$ cat src/rtl/encoder_speed_filter.sv
// Moving-average and stall detector for encoder window counts.
// Define FILTER_MINMAX_EN to add Max_out/Min_out sample extremes.
module encoder_speed_filter #(
  parameter int unsigned WIDTH         = 8,
  parameter int unsigned DEPTH_LOG2    = 3,
  parameter int unsigned STALL_WINDOWS = 4
) (
  input  logic                        OUT_CLK,
  input  logic                        RST,
  input  logic [WIDTH-1:0]            Count_in,
  input  logic                        En_in,
  input  logic                        Clear,
  output logic [WIDTH+DEPTH_LOG2-1:0] Sum,
  output logic [WIDTH-1:0]            Avg,
  output logic                        Avg_valid,
  output logic                        Filled,
`ifdef FILTER_MINMAX_EN
  output logic [WIDTH-1:0]            Max_out,
  output logic [WIDTH-1:0]            Min_out,
`endif
  output logic                        Stall
);

  localparam int unsigned Depth = 2 ** DEPTH_LOG2;
  localparam int unsigned SumW  = WIDTH + DEPTH_LOG2;
  localparam logic [DEPTH_LOG2:0] FillMax  = (DEPTH_LOG2 + 1)'(Depth);
  localparam logic [7:0]          StallMax = 8'(STALL_WINDOWS);

  logic [WIDTH-1:0]      samples_q [Depth];
  logic [DEPTH_LOG2-1:0] wr_ptr_q;
  logic [DEPTH_LOG2:0]   fill_q;
  logic [7:0]            zero_run_q;

  logic [SumW-1:0]     sum_d;
  logic [DEPTH_LOG2:0] fill_d;
  logic                full_d;
  logic [7:0]          zero_run_d;

  // Unfilled entries read as zero, so the add/subtract is exact from the start.
  always_comb begin
    sum_d = Sum + {{DEPTH_LOG2{1'b0}}, Count_in} - {{DEPTH_LOG2{1'b0}}, samples_q[wr_ptr_q]};
    fill_d = (fill_q == FillMax) ? fill_q : fill_q + (DEPTH_LOG2 + 1)'(1);
    full_d = (fill_d == FillMax);
    if (Count_in != '0) begin
      zero_run_d = 8'd0;
    end else if (zero_run_q == StallMax) begin
      zero_run_d = zero_run_q;
    end else begin
      zero_run_d = zero_run_q + 8'd1;
    end
  end

  always_ff @(posedge OUT_CLK or posedge RST) begin
    if (RST) begin
      for (int i = 0; i < int'(Depth); i++) samples_q[i] <= '0;
      wr_ptr_q   <= '0;
      fill_q     <= '0;
      zero_run_q <= '0;
      Sum        <= '0;
      Avg        <= '0;
      Avg_valid  <= 1'b0;
      Filled     <= 1'b0;
      Stall      <= 1'b0;
`ifdef FILTER_MINMAX_EN
      Max_out    <= '0;
      Min_out    <= '1;
`endif
    end else if (Clear) begin
      for (int i = 0; i < int'(Depth); i++) samples_q[i] <= '0;
      wr_ptr_q   <= '0;
      fill_q     <= '0;
      zero_run_q <= '0;
      Sum        <= '0;
      Avg        <= '0;
      Avg_valid  <= 1'b0;
      Filled     <= 1'b0;
      Stall      <= 1'b0;
`ifdef FILTER_MINMAX_EN
      Max_out    <= '0;
      Min_out    <= '1;
`endif
    end else if (En_in) begin
      samples_q[wr_ptr_q] <= Count_in;
      wr_ptr_q   <= wr_ptr_q + DEPTH_LOG2'(1);
      fill_q     <= fill_d;
      zero_run_q <= zero_run_d;
      Sum        <= sum_d;
      Avg_valid  <= full_d;
      Filled     <= full_d;
      Stall      <= (zero_run_d == StallMax);
      if (full_d) Avg <= sum_d[SumW-1:DEPTH_LOG2];
`ifdef FILTER_MINMAX_EN
      // Reset values make the first sample load both extremes.
      if (Count_in > Max_out) Max_out <= Count_in;
      if (Count_in < Min_out) Min_out <= Count_in;
`endif
    end else begin
      Avg_valid <= 1'b0;
    end
  end

endmodule
$ cat config.mk
export PLATFORM = ihp-sg13g2
export DESIGN_NAME = encoder_speed_filter
export DESIGN_NICKNAME = d
export VERILOG_FILES = /design/src/rtl/encoder_speed_filter.sv
export SDC_FILE = /design/constraint.sdc
export NUM_CORES = 1
export LEC_CHECK = 0
export BUFFER_PORTS_ARGS = -buffer_cell sg13g2_buf_2
export CELL_PAD_IN_SITES_DETAIL_PLACEMENT = 1
export CELL_PAD_IN_SITES_GLOBAL_PLACEMENT = 1
export CORE_MARGIN = 20
export CORE_UTILIZATION = 45
export CTS_BUF_LIST = sg13g2_buf_4 sg13g2_buf_8
export DETAILED_ROUTE_END_ITERATION = 12
export GPL_TIMING_DRIVEN = 0
export PLACE_DENSITY_LB_ADDON = 0.15
export SLEW_MARGIN = 10
export SYNTH_ARGS = -nofsm -noshare
export SYNTH_HDL_FRONTEND = slang
export SYNTH_SLANG_ARGS = --single-unit
$ cat constraint.sdc
create_clock -name OUT_CLK -period 5.3 [get_ports OUT_CLK]
set_clock_uncertainty 0.15 [all_clocks]
set_input_delay 1.06 -clock OUT_CLK [delete_from_list [all_inputs] [get_ports OUT_CLK]]
set_output_delay 1.06 -clock OUT_CLK [all_outputs]
set_load 0.05 [all_outputs]
==> key figures <==
Global route
  • Pin count of the biggest net entering global routing: 17
  • Initial antenna violation count: 0
  • Grt ovf: 0
  • Vias in the first global route: 5799
  • All-Layer GR Usage: 0.0946
  • First-pass GRT wire length: 41800 um

Setup path
  • Kind of critical path: input pin to register
  • Nature of the critical path startpoint: input pin
  • Worst R2R Start: wr_ptr_q[2]
  • Cells on worst reg2reg path: 20
  • CP Launch Point: Count_in[1]
  • Arrival @ worst endpoint: 3.51 ns
  • Crit. End Element: register
  • Required @ worst endpoint: 5.25 ns
  • Worst Path Max Fanout: 8

Synthesis
  • Synth Net Count: 754
  • Mapped Cells: 742
  • Avg Inst Size Synth: 15.1 um2
  • Yosys warns: 1
  • Seq/Total Area, Yosys: 0.441
  • Mapped cell area: 11200 um2
  • Yosys reg bits: 101
  • Post-synth cell types: 38

STA
  • Final setup TNS: 0 ns
  • RSZ-0062 raised after global routing: no
  • Final setup vio count: 0
  • Slew HR: 0.706
  • Tcrit/Tclk final: 0.670
  • Worst-margin pin slew: 0.737 ns
  • Final Max Tran Viols: 0
  • Final Hold Vio Count: 0
  • Max-fanout violation count: 1
  • FMAX: 0.282 GHz
  • Post-layout min period: 3.55 ns
  • Final Worst Setup Slack: 1.75 ns

Clock tree
  • # resized after CTS: 0
  • Worst skew pair latency: 0.24 ns
  • Hold_buf cts: 0
  • Clock root buffer: buf_8
  • Clock-pin slew on the worst setup and hold paths: 0.03 ns
  • Max clock buf depth: 2
  • CTS tree: built
  • Sink Count: 101
  • Htree depth: 4
  • Post-CTS setup buffers: 0
  • TritonCTS Buffers: 17

Hold path
  • Worst hold start: Stall
  • Hold path cells: 2
  • Hold Path Class: register to register

Route
  • Antenna Violating Nets Remaining: 0
  • Remaining DRCs: 0
  • DR WL/cell: 32.2 um
  • Vias: 5655
  • DR pass1 iterations: 4
  • Drt via density: 6.68
  • Final WL: 27300 um
  • Initial DRC count: 295

Cells and area
  • Nets: 849
  • Diode count: 0
  • Post-route cell area: 12300 um2
  • P&R area growth vs syn: 9.47%
  • Fill cells: 1730
  • Share of layout cells above drive strength 1: 0.0792

Die
  • Core Area: 24400 um2
  • N_taps: 0
  • Initial Util: 0.460
  • Ports: 34
  • Die area: 39200 um2
  • Die Wd: 198 um
  • Row count: 41
  • Die Height: 198 um

Place
  • Pre-CTS WS: 1.52 ns
  • Final GP Congestion: 0.486
  • Final HPWL DP: 21200 um
  • Port-buffer cells: 28
  • Dpl cell area: 11800 um2

Pwr
  • PD cells: 169 nW/um2
  • Pleak: 725 nW
  • Peak supply drop: 0.00180 V

Run
  • Max-cap violations: 0

Outcome
  • Failing checks: fanout limit
  • Status: finished, violations left
[state kept, by name, indices dropped and copies added, names as in the netlist]
signal	cells
Avg_valid	1
Avg	8
wr_ptr_q	3
Stall	1
Sum	11
fill_q	4
zero_run_q	8
samples_q	64
Filled	1
[power breakdown]
group / internal (W) / switching, W
clock network: 0.000240 / 0.000199
registers: 0.00108 / 0.0000205
logic: 0.000211 / 0.000326
total: 0.00154 / 0.000546
[routing by layer]
metal | routed length [um] | GRT usage
Metal5 | 31 | 0
Metal3 | 12100 | 0.151
Metal4 | 943 | 0.00182
Metal2 | 14200 | 0.236
[through the flow]
stage / hold slack, ns / std cells / util / power, W
finish: 0.127 / 846 / 0.504 / 0.00208
global route: 0.150 / 846 / 0.504 / 0.00217
CTS: 0.135 / 846 / 0.504 / 0.00209
detailed placement: 0.124 / 818 / 0.485 / 0.00165
global placement: 0.120 / 770 / 0.471 / 0.00163
floorplan: 0.112 / 742 / - / 0.00152
[cell type report]
type | count | area (um2) | share of cell area
inverters | 22 | 123 | 0.0100
repair buffers | 76 | 602 | 0.0490
clock inverters | 11 | 59.9 | 0.00487
flip-flops and latches | 101 | 4950 | 0.402
multi-input cells | 562 | 5580 | 0.454
clock buffers | 17 | 401 | 0.0326
plain buffers | 57 | 579 | 0.0471
[synth_stat cells]
master | number | area [um2]
nand2_1 | 175 | 1270
a21o_1 | 12 | 152
xor2_1 | 14 | 203
nor2b_1 | 16 | 145
and4_1 | 3 | 43.5
buf_4 | 1 | 14.5
nor3_1 | 15 | 136
mux2_1 | 23 | 417
a21oi_2 | 2 | 29.0
nor2_2 | 1 | 10.9
a21oi_1 | 93 | 844
nand2_2 | 1 | 10.9
nand3_1 | 11 | 99.8
or2_1 | 13 | 118
mux4_1 | 8 | 305
or4_1 | 1 | 14.5
nor2_1 | 48 | 348
and3_2 | 1 | 12.7
a22oi_1 | 6 | 65.1
mux2_2 | 2 | 39.9
buf_1 | 45 | 327
nor4_1 | 4 | 43.5
nand3b_1 | 1 | 12.7
and3_1 | 2 | 25.4
and2_1 | 13 | 118
o21ai_1 | 37 | 336
a221oi_1 | 14 | 203
nand2b_1 | 11 | 99.8
buf_2 | 3 | 27.2
or3_1 | 5 | 63.5
nand4_1 | 8 | 87.1
buf_8 | 7 | 165
inv_1 | 20 | 109
xnor2_1 | 21 | 305
nor4_2 | 1 | 21.8
buf_16 | 1 | 45.4
inv_2 | 2 | 14.5
dfrbpq_1 | 101 | 4950
[cells in the final DEF (no fill, tap or decap), types with 12 or more instances in the layout]
| cell type | instances |
|---|---|
| mux2_1 | 23 |
| xnor2_1 | 21 |
| nand2_1 | 175 |
| nor3_1 | 15 |
| a21o_1 | 12 |
| o21ai_1 | 37 |
| nor2_1 | 48 |
| or2_1 | 13 |
| a221oi_1 | 14 |
| buf_8 | 24 |
| a21oi_1 | 93 |
| and2_1 | 13 |
| xor2_1 | 14 |
| buf_2 | 31 |
| inv_1 | 31 |
| nor2b_1 | 16 |
| buf_1 | 93 |
| dfrbpq_1 | 101 |
[final timing paths]
| path | end | slack [ns] |
|---|---|---|
| max | Avg[6] | 1.75 |
| min | Stall | 0.13 |
| max reg2reg | Avg[6] | 1.89 |
| min reg2reg | Stall | 0.13 |
| max in group asynchronous | samples_q[39] | 3.25 |
| min in group asynchronous | zero_run_q[5] | 1.16 |
[logic make-up after synthesis]
kind of cell              after synthesis  synth area share
DFF                                   101             0.441
xor gates and xnor gates               35            0.0452
muxes                                  33            0.0679
and+or+nand+nor                       330             0.239
buffers and inverters                  79            0.0625
AOI/OAI and AO/OA                     164             0.145
[critical path: stages]
cell      delay [ns]
buf_2           0.06
buf_1           0.16
nand2b_1        0.15
a221oi_1        0.09
a21o_1          0.13
nor4_2          0.21
a221oi_1        0.25
o21ai_1         0.33
nand3_1         0.14
buf_4           0.12
a221oi_1        0.24
and3_2          0.23
mux2_2          0.14
mux2_1          0.16
o21ai_1         0.04
(Power assumes the default switching activity.)
